==> config.mk <==
export PLATFORM = ihp-sg13g2
export DESIGN_NAME = fetch_unit
export DESIGN_NICKNAME = d
export VERILOG_FILES = /design/src/rtl/fetch_unit.sv
export SDC_FILE = /design/constraint.sdc
export NUM_CORES = 1
export LEC_CHECK = 0
export BUFFER_PORTS_ARGS = -buffer_cell sg13g2_buf_2
export CAP_MARGIN = 20
export CORE_UTILIZATION = 41
export CTS_CLUSTER_SIZE = 8
export DETAILED_ROUTE_END_ITERATION = 8
export MAX_ROUTING_LAYER = Metal4
export PLACE_DENSITY = 0.69
export SLEW_MARGIN = 40
export SYNTH_ARGS = -nofsm -noshare
export SYNTH_HDL_FRONTEND = slang
export SYNTH_SLANG_ARGS = --single-unit
==> constraint.sdc <==
create_clock -name clk -period 4.1 [get_ports clk]
set_clock_uncertainty 0.2 [all_clocks]
set_input_delay 0.205 -clock clk [delete_from_list [all_inputs] [get_ports clk]]
set_output_delay 0.205 -clock clk [all_outputs]
set_load 0.01 [all_outputs]
==> src/rtl/fetch_unit.sv <==
// Instruction fetch: 32-bit byte PC indexes a combinational imem; fetched words enter a 2-entry FIFO.
// Latency 1 cycle imem_a->instr; redirect flushes and retargets; a full buffer without deq stalls the PC.
module fetch_unit #(
  parameter logic [31:0] RESET_PC = 32'h00000000,
  parameter int          DEPTH    = 2
) (
  input  logic        clk,
  input  logic        reset,
  input  logic        fetch_en,
  input  logic        redirect_valid,
  input  logic [31:0] redirect_pc,
  output logic [10:0] imem_a,
  input  logic [31:0] imem_rd,
  output logic        instr_valid,
  input  logic        instr_ready,
  output logic [31:0] instr,
  output logic [31:0] instr_pc
);

  typedef enum logic [1:0] {
    EMPTY = 2'd0,
    ONE   = 2'd1,
    FULL  = 2'd2
  } state_t;

  state_t      r_state;
  logic [31:0] r_pc;
  logic [31:0] r_ent_instr [DEPTH];
  logic [31:0] r_ent_pc    [DEPTH];

  logic w_deq;
  logic w_enq;
  logic w_unused_redirect_lsb;

  assign imem_a      = r_pc[12:2];
  assign instr_valid = (r_state != EMPTY);
  assign instr       = r_ent_instr[0];
  assign instr_pc    = r_ent_pc[0];

  assign w_deq = instr_valid & instr_ready & ~redirect_valid;
  assign w_enq = fetch_en & ~redirect_valid & ((r_state != FULL) | w_deq);

  assign w_unused_redirect_lsb = ^redirect_pc[1:0];

  // Slot 0 is always the head; vacated slots are zeroed so instr/instr_pc read 0 when empty.
  always_ff @(posedge clk or posedge reset) begin
    if (reset) begin
      r_state        <= EMPTY;
      r_pc           <= RESET_PC;
      r_ent_instr[0] <= '0;
      r_ent_instr[1] <= '0;
      r_ent_pc[0]    <= '0;
      r_ent_pc[1]    <= '0;
    end else if (redirect_valid) begin
      r_state        <= EMPTY;
      r_pc           <= {redirect_pc[31:2], 2'b00};
      r_ent_instr[0] <= '0;
      r_ent_instr[1] <= '0;
      r_ent_pc[0]    <= '0;
      r_ent_pc[1]    <= '0;
    end else begin
      if (w_enq) begin
        r_pc <= r_pc + 32'd4;
      end
      case (r_state)
        EMPTY: begin
          if (w_enq) begin
            r_ent_instr[0] <= imem_rd;
            r_ent_pc[0]    <= r_pc;
            r_state        <= ONE;
          end
        end
        ONE: begin
          if (w_enq && w_deq) begin
            r_ent_instr[0] <= imem_rd;
            r_ent_pc[0]    <= r_pc;
          end else if (w_enq) begin
            r_ent_instr[1] <= imem_rd;
            r_ent_pc[1]    <= r_pc;
            r_state        <= FULL;
          end else if (w_deq) begin
            r_ent_instr[0] <= '0;
            r_ent_pc[0]    <= '0;
            r_state        <= EMPTY;
          end
        end
        FULL: begin
          if (w_deq) begin
            r_ent_instr[0] <= r_ent_instr[1];
            r_ent_pc[0]    <= r_ent_pc[1];
            r_ent_instr[1] <= w_enq ? imem_rd : 32'd0;
            r_ent_pc[1]    <= w_enq ? r_pc : 32'd0;
            r_state        <= w_enq ? FULL : ONE;
          end
        end
        default: r_state <= EMPTY;
      endcase
    end
  end

endmodule

* Word-level counts from Yosys, hierarchy flattened
Cells that the tools add are included.
Operators by class: reduce and logical (&&, ||, !) cells 9, $add $sub $neg 1, equal/unequal tests 10, mux-type cells 28, bitwise logic cells 6
Operators with widths (number):
- $mux 32 | 12
- $mux 64 | 4
- $pmux 32 s3 | 2
- $pmux 32 s2 | 2
- $add 32x3->32 const B | 1
- $mux 2 | 7
- $ne 3x3->1 const B | 4
- $ne 4x4->1 const B | 3
- $reduce_and 4->1 | 2
- $pmux 2 s3 | 1
- $reduce_and 5->1 | 1
- $and 1x1->1 | 4
- $reduce_bool 2->1 | 2
- $reduce_bool 4->1 | 1
- $reduce_bool 3->1 | 1
- $eq 2x1->1 const B | 1
- $eq 2x2->1 const B | 1
- $logic_not 2->1 | 1
- $ne 2x2->1 const B | 1
- $logic_and 1x1->1 | 1
- $not 1->1 | 1
- $or 1x1->1 | 1
Storage, ports and cells: output and inout port bits 76, logic and storage cells 60, register bits after elaboration 162, bits of input ports 69

* Longest topological paths before layout
Gate-level depths: netlist of the first run.
word-level depth 9, depth in mapped cells 10, depth with buffers taken out 5

* Least setup slack after synthesis of the first run
OpenSTA, ideal clock, no wires.
path type register to register, start point register r_pc[5], end point register r_pc[25], setup slack 2.671 ns, setup time 0.126 ns, data required time 3.774 ns, period minus slack after synthesis 1.429 ns, path buffers 2, cell stages (with the launch flop) 8, arrival 1.103 ns, cells stage by stage dfrbpq_1 > and4_1 > buf_8 > nand4_1 > buf_4 > nor4_2 > xnor2_1 > o21ai_1
On the way: longest elaborated chain between the ends 3
RTL lines:
- start, declared | line 27 | logic [31:0] r_pc;
- start signal, assigned | line 56 | r_pc <= {redirect_pc[31:2], 2'b00};
- start signal, assigned | line 63 | r_pc <= r_pc + 32'd4;
- $add 32x3->32 | line 63
- $mux 32 | line 62 | if (w_enq) begin
- $mux 32 | line 54 | end else if (redirect_valid) begin
Every way passes these cells. The select of a mux whose other input is x is not followed. A chain may end at the register's enable or synchronous reset.

* Worst setup path after layout of the first run
start point register r_pc[3], end point register r_pc[29]
The elaborated chain is that of the path after synthesis.

==> summary.txt, run 1 <==
Critical path
  – CP Max Fanout: 8
  – WP data required: 4.14 ns
  – Setup CP Type: register to register
  – Worst r2r src: r_pc[3]
  – Worst setup path start: r_pc[3]
  – CP arrival: 2.09 ns
  – CP endpoint kind: register
  – Critical path startpoint category: register

Synth
  – Syn Nets: 949
  – Main area contributors after synthesis: dfrbpq_1 54%, nand2_1 8.2%, o21ai_1 6.0%, buf_1 5.7%, a22oi_1 4.7%
  – Sequential element share of the synthesized area: 53.50%
  – Synth Register Bits: 158
  – Synth area leader: dfrbpq_1
  – Ys Warns: 1
  – Gate Count Post-Synth: 880
  – Synth unique cells: 33
  – Post-synth design cell area: 0.01447 sq mm
  – Syn Area/Cell: 16.44 sq um
  – Yosys top cell area share: 53.50%
  – Top FF cell, synth: dfrbpq_1

Route
  – DR pass1 iterations: 4
  – Total number of vias: 6557
  – Vias/cell: 5.972
  – DRT antenna net count: 0
  – Final WL: 29100 um
  – Iteration-0 DRC count of the detailed router: 323
  – Post-DR wirelength/cell: 26.50 um
  – DRC viols: 0

Pwr
  – Power per cell area: 246.6 mW/mm^2
  – Leak pwr: 1181 nW
  – Net Sw Power: 0.7874 mW
  – Peak supply drop: 8.553 mV
  – Total power: 4.408 mW
  – Pint: 3.620 mW
  – Net Sw Frac: 17.86%
  – Seq pwr share: 53.1%
  – Comb power frac: 9.0%
  – Clock power frac: 37.9%

Cells and area
  – Fin nets: 1167
  – Synthesis-to-layout area growth: 23.54%
  – Fraction of layout instances using a drive strength above 1: 18.67%
  – Finished Layout Cells: 1098
  – # diodes: 0
  – # fillers: 1929

Place
  – Port bufs: 142
  – Placed instance count: 981
  – Routability cong.: 0.5954
  – DP Wirelength: 21460 um

Timing
  – Final setup TNS: 0 ns
  – Min cycle time layout: 2.058 ns
  – Max Slew Vio Count: 0
  – Slew @ Worst Pin: 0.4919 ns
  – Setup Viol. Count Final: 0
  – Final period util: 50.20%
  – Final hold vios: 0
  – Max-fanout violation count: 1
  – Slew headroom: 80.38%
  – RSZ-0062 raised after global routing: no
  – Max Clk Rate: 0.4859 GHz

Clock network
  – Clock Tree Root: buf_8
  – Total CTS buffers: 49
  – Setup Buffers After CTS: 0
  – H-Tree Depth: 5
  – Clock transition at path regs: 0.03 ns
  – Clock Sinks: 158
  – CTS tree: done
  – CTS max path bufs: 3
  – Clock latency on the worst-skew pair: 0.37 ns

Outcome
  – Failing checks: max-fanout violations
  – Outcome: finished, violations left

Die
  – Row cnt: 49
  – Die ar.: 0.04967 sq mm
  – CORE AREA: 0.03467 sq mm
  – Die W: 222.9 um
  – Die Y: 222.9 um
  – Starting Density: 41.73%
  – Tap Count: 0
  – # IOs: 145

Run
  – Max cap viols: 0

GRT
  – Grt total ovfl: 0
  – Gr usage total: 10.81%
  – Vias in the first global route: 6868
  – Antenna violations before repair: 0
  – Largest net degree at the start of global routing: 17
  – First-pass GRT wire length: 45590 um

Hold path
  – Min-delay src: instr_ready
  – Hold crit path type: input pin to register
layout by cell type (no fill, tap or decap), types with 10 or more instances in the layout:
cell | synthesis | final
nor4_2 | 10 | 10
xnor2_1 | 16 | 16
o21ai_1 | 95 | 95
nor2b_1 | 37 | 37
buf_2 | 24 | 142
nand3_1 | 13 | 13
buf_8 | 6 | 33
dlygate4sd3_1 | 0 | 66
a22oi_1 | 63 | 63
nand2b_1 | 37 | 37
xor2_1 | 11 | 11
buf_16 | 0 | 16
nand2_1 | 163 | 163
nor2_1 | 10 | 10
buf_1 | 114 | 108
nand4_1 | 13 | 13
inv_1 | 8 | 10
and2_1 | 36 | 36
dfrbpq_1 | 158 | 158
a21o_1 | 31 | 31
layout make-up:
class / instances / area, sq um / share of cell area (%)
inverters: 8 / 43.55 / 0.2436
flip-flops and latches: 158 / 7740 / 43.30
repair buffers: 316 / 3150 / 17.62
clock inverters: 2 / 10.89 / 0.06090
clock buffers: 49 / 1504 / 8.415
multi-input cells: 565 / 5427 / 30.36
metal layers:
layer   up-vias  track usage (%)  wire length (um)  part of all wire [%]
Metal1     3467                -                 -                     -
Metal2     3006            19.77             15950                    55
Metal3       84            12.16             12620                    43
Metal4        0           0.1415               524                   1.8
Metal5        -                -                 0                     0
worst max-delay path, cell delays in order, from the launching register on:
cell and delay [ns]:
dfrbpq_1 0.27, and4_1 0.28, nand4_1 0.45, buf_1 0.28, nor4_2 0.21, xnor2_1 0.12, o21ai_1 0.10
final timing paths:
kind,end,slack (ns),cells after the start
max in group asynchronous,r_ent_instr[27],2.33,7
min in group asynchronous,r_pc[29],0.34,3
max,r_pc[29],2.04,6
max reg2reg,r_pc[29],2.04,6
min,r_state[0],0.05,5
min reg2reg,r_ent_pc[1],0.08,1
timing repair:
action,in CTS,in global routing
gates resized for setup,0,0
endpoints found under the hold margin,100,0
hold buffers,66,0
through the flow:
stage               utilization (%)  cell area [sq um]  setup slack [ns]  hold WS [ns]
floorplan                         -              14470            0.7975       0.05453
global placement              44.08              15280             2.047       0.06427
detailed placement            44.08              15280             2.053       0.07030
CTS                           51.55              17880             2.036       0.02380
global route                  51.55              17880             1.891       0.04056
finish                        51.55              17880             2.042       0.05054
synthesized netlist by cell type (2+ instances only):
cell,count
nor2b_1,37
xnor2_1,16
xor2_1,11
buf_1,114
nor4_1,3
nor2_1,10
buf_2,24
nor3_1,5
nor4_2,10
a21o_1,31
nand4_1,13
dfrbpq_1,158
nand3_1,13
nand2_1,163
and2_1,36
a22oi_1,63
a21oi_1,5
buf_8,6
or4_1,2
and4_1,6
buf_4,5
nand2b_1,37
inv_1,8
o21ai_1,95
flip-flops by register name, indices dropped and copies added (netlist names):
| register | count |
|---|---|
| instr_pc | 31 |
| instr | 32 |
| r_pc | 30 |
| r_state | 2 |
| r_ent_instr | 32 |
| r_ent_pc | 31 |
cell families after synthesis:
kind of cell	Yosys count	synth area share, %
and+or+nand+nor	341	20.74
AOI/OAI and AO/OA	196	13.92
DFF	158	53.50
buffers and inverters	157	9.005
xor gates and xnor gates	27	2.709
muxes	1	0.1254
power groups by stage:
stage,sequential (mW),combinational (mW),clock [mW]
6_report,2.34,0.396,1.67
5_1_grt,2.35,0.439,1.76
4_1_cts,2.34,0.401,1.69
3_5_place_dp,2.35,0.361,0
3_3_place_gp,2.35,0.355,0
2_1_floorplan,2.35,0.262,0
Power figures use the tool's default switching activity.
==> run 2, diff against run 1 <==
--- a/config.mk
+++ b/config.mk
@@ -5,6 +5,7 @@
 export SDC_FILE = /design/constraint.sdc
 export NUM_CORES = 1
 export LEC_CHECK = 0
+export ABC_AREA = 1
 export BUFFER_PORTS_ARGS = -buffer_cell sg13g2_buf_2
 export CAP_MARGIN = 20
 export CORE_UTILIZATION = 41
==> constraint.sdc (replaced) <==
create_clock -name clk -period 1.9 [get_ports clk]
set_clock_uncertainty 0.2 [all_clocks]
set_input_delay 0.095 -clock clk [delete_from_list [all_inputs] [get_ports clk]]
set_output_delay 0.095 -clock clk [all_outputs]
set_load 0.01 [all_outputs]
==> run 2 against run 1 <==
  * The run ends with max-fanout violations, negative setup slack unresolved
  * Non-clock buffer count rose by 84
  * Via count increased by 15%
  * Sequential share of layout area down 2.1 points
  * Critical path depth is 10 higher
  * Maximum frequency fell by 7.0%
  * Clock power grew 120%
  * Register-to-register slack worse by 2.4 ns
  * Largest power group unchanged
==> summary.txt, run 2 <==
Synth
  – Post-synth design cell area: 0.01449 sq mm (+0.13%)
  – Syn Nets: 1025 (+8.0%)
  – Top FF cell, synth: dfrbpq_1
  – Synth Register Bits: 158 (unchanged)
  – Commonest cells in the netlist: 158 x dfrbpq_1, 144 x buf_1, 142 x inv_1
  – Main area contributors after synthesis: dfrbpq_1 53%, buf_1 7.2%, a22oi_1 6.1%, o21ai_1 5.9%, inv_1 5.3%
  – Syn Area/Cell: 15.15 sq um (-7.8%)
  – Yosys top cell area share: 53.44% (-0.064 points)
  – Synth unique cells: 25 (-24%)
  – Ys Warns: 1 (unchanged)
  – Most common cell in the synthesized netlist: dfrbpq_1
  – Gate Count Post-Synth: 956 (+8.6%)
  – Sequential element share of the synthesized area: 53.44% (-0.064 points)
  – Synth area leader: dfrbpq_1

Route
  – Iteration-0 DRC count of the detailed router: 355 (+9.9%)
  – Final WL: 32460 um (+12%)
  – Metal3 Routed Length: 14930 um (+18%)
  – Max Used Layer: Metal4
  – Vias/cell: 6.013 (+0.69%)
  – DR pass1 iterations: 5 (+1)
  – DRT Metal2 WL: 16760 um (+5.1%)
  – DRT antenna net count: 0 (unchanged)
  – Post-DR wirelength/cell: 25.90 um (-2.3%)
  – Total number of vias: 7534 (+15%)
  – Metal4 WL: 760 um (+45%)
  – DRC viols: 0 (unchanged)

Critical path
  – CP delay by family, top: simple AND/OR/NAND/NOR gates
  – Critical path startpoint category: register
  – Buf/Inv on CP: 2 (+1)
  – Crit path top cell by count: nor3_2
  – WP data required: 1.95 ns (-2.19 ns)
  – CP endpoint kind: register
  – CP Max Fanout: 4 (-4)
  – Levels on crit path: 16 (+10)
  – CP max-delay cell: dfrbpq_2
  – FF-to-FF path depth: 16 (+10)
  – Setup CP Type: register to register
  – Max incr delay on CP: 0.19 ns (-0.26 ns)
  – CP arrival: 2.26 ns (+0.17 ns)
  – Critical Path, Cell by Cell: nand2_2, nor3_2, nand4_1, nor3_2, nand4_1, buf_2, nor3_2, nand4_1, nor3_2, nand3_1, nor2_1, nand2_2, buf_1, o21ai_1, nand3_1, nand2_1

Cells and area
  – Finished Layout Cells: 1253 (+14%)
  – # diodes: 0 (unchanged)
  – Commonest non-fill, non-tap cell in the layout: buf_1
  – Fraction of layout instances using a drive strength above 1: 19.31% (+0.64 points)
  – Most frequent cells in the layout: 163 x buf_1, 159 x buf_2, 155 x dfrbpq_1
  – Fin nets: 1322 (+13%)
  – Synthesis-to-layout area growth: 29.67%

Pwr
  – Net Sw Power: 2.493 mW (+220%)
  – Pint: 8.743 mW (+140%)
  – Net Sw Frac: 22.19% (+4.3 points)
  – Leak pwr: 1142 nW (-3.3%)
  – Peak supply drop: 7.080 mV (-17%)
  – Seq pwr share: 50.7% (-2.4 points)
  – Clock power frac: 32.2% (-5.7 points)
  – Comb power frac: 17.1% (+8.1 points)
  – Power per cell area: 598.2 mW/mm^2 (+140%)

Outcome
  – Failing checks: max-fanout violations, negative setup slack
  – Outcome: finished, violations left

Hold path
  – Worst hold path stage count: 1 (-4)
  – Hold crit path type: register to register

Timing
  – Max Slew Vio Count: 0 (unchanged)
  – Min cycle time layout: 2.212 ns (+0.1537 ns)
  – Slew @ Worst Pin: 0.2637 ns (-0.2283 ns)
  – Slew headroom: 89.48% (+9.1 points)
  – Setup Viol. Count Final: 9 (+9)
  – Final period util: 116.4% (+66 points)
  – Final hold vios: 0 (unchanged)
  – Max Clk Rate: 0.4521 GHz (-7.0%)
  – Post-route setup slack: -0.3119 ns (-2.354 ns)
  – Max-fanout violation count: 1 (unchanged)
  – RSZ-0062 raised after global routing: yes

Run
  – Max cap viols: 0 (unchanged)

GRT
  – Antenna violations before repair: 0 (unchanged)
  – First-pass GRT wire length: 50160 um (+10%)
  – Largest net degree at the start of global routing: 17 (unchanged)
  – Grt total ovfl: 0 (unchanged)
  – Vias in the first global route: 7795 (+13%)
  – Gr usage total: 11.85% (+1.0 points)

Die
  – Die W: 223.0 um (about the same)
  – CORE AREA: 0.03476 sq mm (+0.26%)
  – Starting Density: 41.68% (-0.055 points)
  – Die ar.: 0.04972 sq mm (+0.11%)
  – # IOs: 145 (unchanged)
  – Row cnt: 49 (unchanged)
  – Die Y: 223.0 um (about the same)
  – Tap Count: 0 (unchanged)

Clock network
  – Clock transition at path regs: 0.03 ns (about the same)
  – H-Tree Depth: 5 (unchanged)
  – Total CTS buffers: 49 (unchanged)
  – Clock Tree Root: buf_8
  – CTS max path bufs: 3 (unchanged)
  – Clock Sinks: 158 (unchanged)
  – CTS tree: done
  – Clock latency on the worst-skew pair: 0.37 ns (about the same)

Place
  – Port bufs: 142 (unchanged)
  – DP Wirelength: 24230 um (+13%)
  – Placed instance count: 1113 (+13%)
  – Routability cong.: 0.6183 (+3.8%)
  – Setup WS pre-CTS: -0.2665 ns (-2.319 ns)
==> run 2: final cells by class <==
class	count	area, sq um
clock buffers	49	1504
clock inverters	2	10.89
fillers	1891	15980
inverters	144	791.1
multi-input cells	500	4803
flip-flops and latches	158	7746
repair buffers	400	3932
==> run 2: worst reg2reg max path: stages, from the launching register on <==
cell and delay [ns]:
dfrbpq_2 0.19, nand2_2 0.06, nor3_2 0.08, nand4_1 0.17
nor3_2 0.12, nand4_1 0.12, buf_2 0.11, nor3_2 0.08
nand4_1 0.17, nor3_2 0.14, nand3_1 0.14, nor2_1 0.10
nand2_2 0.08, buf_1 0.08, o21ai_1 0.09, nand3_1 0.11
nand2_1 0.05
==> run 2: path summary, 6_finish.rpt <==
check	slack (ns)	endpoint	from
max	-0.31	r_pc[30]	r_pc[3]
min	0.08	r_ent_pc[1]	r_ent_pc[1]
max reg2reg	-0.31	r_pc[30]	r_pc[3]
min reg2reg	0.08	r_ent_pc[1]	r_ent_pc[1]
max in group asynchronous	0.71	instr[31]	reset
min in group asynchronous	0.31	r_ent_pc[10]	reset
==> run 2: cell families (layout without fill, tap and decap cells) <==
group,count (synthesis),in the layout,share of synthesized area (%)
buffers and inverters,298,595,13.65
AO/OA/AOI/OAI,250,250,16.76
AND/OR/NAND/NOR,243,243,15.44
flip-flops,158,158,53.44
XOR/XNOR,7,7,0.7015
==> run 2: routing by layer <==
metal   track usage, %  vias to the layer above
Metal3           14.17                      186
Metal4        0.008844                        0
Metal1               -                     3913
Metal2           20.74                     3435
Metal5               -                        -
==> run 2: through the flow <==
| step | hold WS, ns | setup TNS, ns | area [sq um] | utilization, % | power [mW] |
|---|---|---|---|---|---|
| after floorplan | 0.003067 | -3.040 | 14490 | - | 6.825 |
| after global placement | 0.06780 | -0.7881 | 15960 | 45.93 | 7.508 |
| after detailed placement | 0.07125 | -1.194 | 15960 | 45.93 | 7.549 |
| after CTS | 0.06081 | -1.475 | 18760 | 53.95 | 11.27 |
| after global routing | 0.06366 | -3.814 | 18790 | 54.04 | 11.69 |
| final | 0.07678 | -2.034 | 18790 | 54.04 | 11.24 |
==> run 2: what timing repair did <==
action,CTS,global route
pin swaps,6,3
hold buffers,66,0
endpoints found under the hold margin,103,0
gates resized for setup,7,8
setup buffers,24,9
endpoints found under the setup margin,7,18
==> run 2: power groups by stage <==
stage	logic [mW]	clock network, mW	registers [mW]
6_report	1.92	3.62	5.70
5_1_grt	2.14	3.80	5.75
4_1_cts	1.93	3.65	5.69
3_5_place_dp	1.83	0	5.72
3_3_place_gp	1.81	0	5.70
2_1_floorplan	1.18	0	5.65
==> run 3, diff against run 2 <==
--- a/config.mk
+++ b/config.mk
@@ -5,7 +5,6 @@
 export SDC_FILE = /design/constraint.sdc
 export NUM_CORES = 1
 export LEC_CHECK = 0
-export ABC_AREA = 1
 export BUFFER_PORTS_ARGS = -buffer_cell sg13g2_buf_2
 export CAP_MARGIN = 20
 export CORE_UTILIZATION = 41
==> run 3 against run 2 <==
  * The run ends with max-fanout violations unresolved
  * Clock-buffer cell count is the same
  * Sequential cell count is the same
  * Final cell count shrank 9.3%
  * Power is 15% lower
  * Sequential share of layout area rose by 1.0 points
  * Critical path depth is 10 lower
  * Critical endpoint is now r_pc[16]
==> summary.txt, run 3 (same netlist as run 1, synthesis figures left out) <==
Place
  – Routability cong.: 0.5999 (-3.0%)
  – DP Wirelength: 22280 um (-8.1%)
  – Setup WS pre-CTS: 0.2069 ns (+0.4734 ns)
  – Port bufs: 142 (unchanged)

Timing
  – Final setup TNS: 0 ns (+2.034 ns)
  – Max Slew Vio Count: 0 (unchanged)
  – Post-route setup slack: 0.1520 ns (+0.4639 ns)
  – Final period util: 92.00% (-24 points)
  – RSZ-0062 raised after global routing: no
  – Max Clk Rate: 0.5721 GHz (+27%)
  – Min cycle time layout: 1.748 ns (-0.4639 ns)
  – Slew headroom: 88.45% (-1.0 points)
  – Slew @ Worst Pin: 0.2897 ns (+0.02605 ns)
  – Max-fanout violation count: 1 (unchanged)
  – Setup Viol. Count Final: 0 (-9)
  – Final hold vios: 0 (unchanged)

Cells and area
  – Sequential cell area: 0.007740 sq mm (about the same)
  – Fin nets: 1206 (-8.8%)
  – Utilization after layout: 52.82% (-1.2 points)
  – Fraction of layout instances using a drive strength above 1: 19.70% (+0.39 points)
  – Most frequent cells in the layout: 163 x nand2_1, 158 x dfrbpq_1, 155 x buf_2
  – Synthesis-to-layout area growth: 26.57%
  – # fillers: 1892 (+0.053%)
  – Multi-input logic area: 0.005429 sq mm (+13%)
  – # diodes: 0 (unchanged)
  – Commonest non-fill, non-tap cell in the layout: nand2_1

Route
  – Vias/cell: 5.875 (-2.3%)
  – Iteration-0 DRC count of the detailed router: 316 (-11%)
  – DRC viols: 0 (unchanged)
  – Final WL: 30030 um (-7.5%)
  – DR pass1 iterations: 4 (-1)
  – Post-DR wirelength/cell: 26.41 um (+2.0%)
  – DRT antenna net count: 0 (unchanged)
  – Total number of vias: 6680 (-11%)

Critical path
  – Buf/Inv on CP: 1 (-1)
  – Critical Path, Cell by Cell: and4_2, nand3_1, nor4_1, xnor2_1, o21ai_1, dlygate4sd3_1
  – Setup CP Type: register to register
  – WP data required: 1.95 ns (about the same)
  – CP max-delay cell: dlygate4sd3_1
  – Max incr delay on CP: 0.37 ns (+0.18 ns)
  – Critical path startpoint category: register
  – CP endpoint kind: register
  – CP Max Fanout: 6 (+2)
  – Worst r2r src: r_pc[5]
  – CP arrival: 1.80 ns (-0.46 ns)
  – CP delay by family, top: simple AND/OR/NAND/NOR gates
  – Worst setup path start: r_pc[5]

Die
  – # IOs: 145 (unchanged)
  – Die Y: 222.9 um (about the same)
  – Die ar.: 0.04967 sq mm (-0.11%)
  – Starting Density: 41.73% (+0.055 points)
  – Row cnt: 49 (unchanged)
  – Die W: 222.9 um (about the same)
  – Tap Count: 0 (unchanged)
  – CORE AREA: 0.03467 sq mm (-0.26%)

Clock network
  – CTS tree: done
  – Clock latency on the worst-skew pair: 0.37 ns (about the same)
  – Clock Sinks: 158 (unchanged)
  – Clock transition at path regs: 0.03 ns (about the same)
  – H-Tree Depth: 5 (unchanged)
  – Clock Tree Root: buf_8
  – Total CTS buffers: 49 (unchanged)
  – CTS max path bufs: 3 (unchanged)

GRT
  – Antenna violations before repair: 0 (unchanged)
  – Vias in the first global route: 7151 (-8.3%)
  – First-pass GRT wire length: 47000 um (-6.3%)
  – Largest net degree at the start of global routing: 17 (unchanged)
  – Grt total ovfl: 0 (unchanged)
  – Gr usage total: 11.17% (-0.67 points)

Run
  – Max cap viols: 0 (unchanged)

Outcome
  – Outcome: finished, violations left
  – Failing checks: max-fanout violations

Pwr
  – Leak pwr: 1165 nW (+2.0%)
  – Power per cell area: 522.8 mW/mm^2 (-13%)
  – Peak supply drop: 9.206 mV (+30%)
  – Total power: 9.574 mW (-15%)

Hold path
  – Hold crit path type: input pin to register
  – Min-delay src: redirect_pc[26]
## run 3: changes by cell type in the layout (fill, tap and decap cells not counted), moves of 34 or more
| cell | delta |
|---|---|
| a21oi_1 | -66 |
| inv_1 | -133 |
| nand3_1 | -68 |
| and2_1 | +35 |
| buf_1 | -40 |
| nand4_1 | -46 |
| nand2b_1 | +34 |
| nand2_1 | +113 |
## run 3: worst register-to-register path, delay by kind of cell (launching register included)
family,cells,stage delay [ns]
simple gates,3,0.61
buf+inv,1,0.37
flops,1,0.24
xor+xnor,1,0.13
compound gates,1,0.07
## run 3: power by group
part / internal, mW / switching, mW
clock network: 2.50 / 1.13
registers: 4.91 / 0.138
logic: 0.442 / 0.462
total: 7.85 / 1.73
## run 3: area by class of cell
class                   count  share of cell area (%)
flip-flops and latches    158                   42.26
clock buffers              49                   8.213
repair buffers            355                   19.58
multi-input cells         565                   29.64
clock inverters             2                 0.05944
inverters                   8                  0.2477
## run 3: repair_timing
action                                  CTS  global route
endpoints found under the hold margin   107             0
resized for setup                         0             1
setup buffers                             0             0
hold buffers                             73             0
endpoints found under the setup margin    0             1
## run 3: routing by layer
layer	routed length, um	vias up	global-route usage, %
Metal1	-	3543	-
Metal2	16660	3026	20.61
Metal3	12780	111	12.54
Metal4	588	0	0
Metal5	0	-	-
## run 3: stage by stage
step                area [sq um]  hold slack [ns]  cells
global placement           15610          0.06204   1013
floorplan                  14470        -0.005624    880
finish                     18310          0.06579   1137
global route               18310          0.03724   1137
detailed placement         15610          0.06384   1013
CTS                        18310          0.03530   1137
## run 3: final timing paths
kind,end,slack [ns],cells past startpoint
max in group asynchronous,instr_pc[3],0.71,6
min in group asynchronous,r_ent_pc[17],0.22,3
worst min register to register,r_ent_pc[1],0.07,1
worst max-delay path,r_pc[16],0.15,6
worst min-delay path,r_pc[26],0.07,4
worst max register to register,r_pc[16],0.15,6
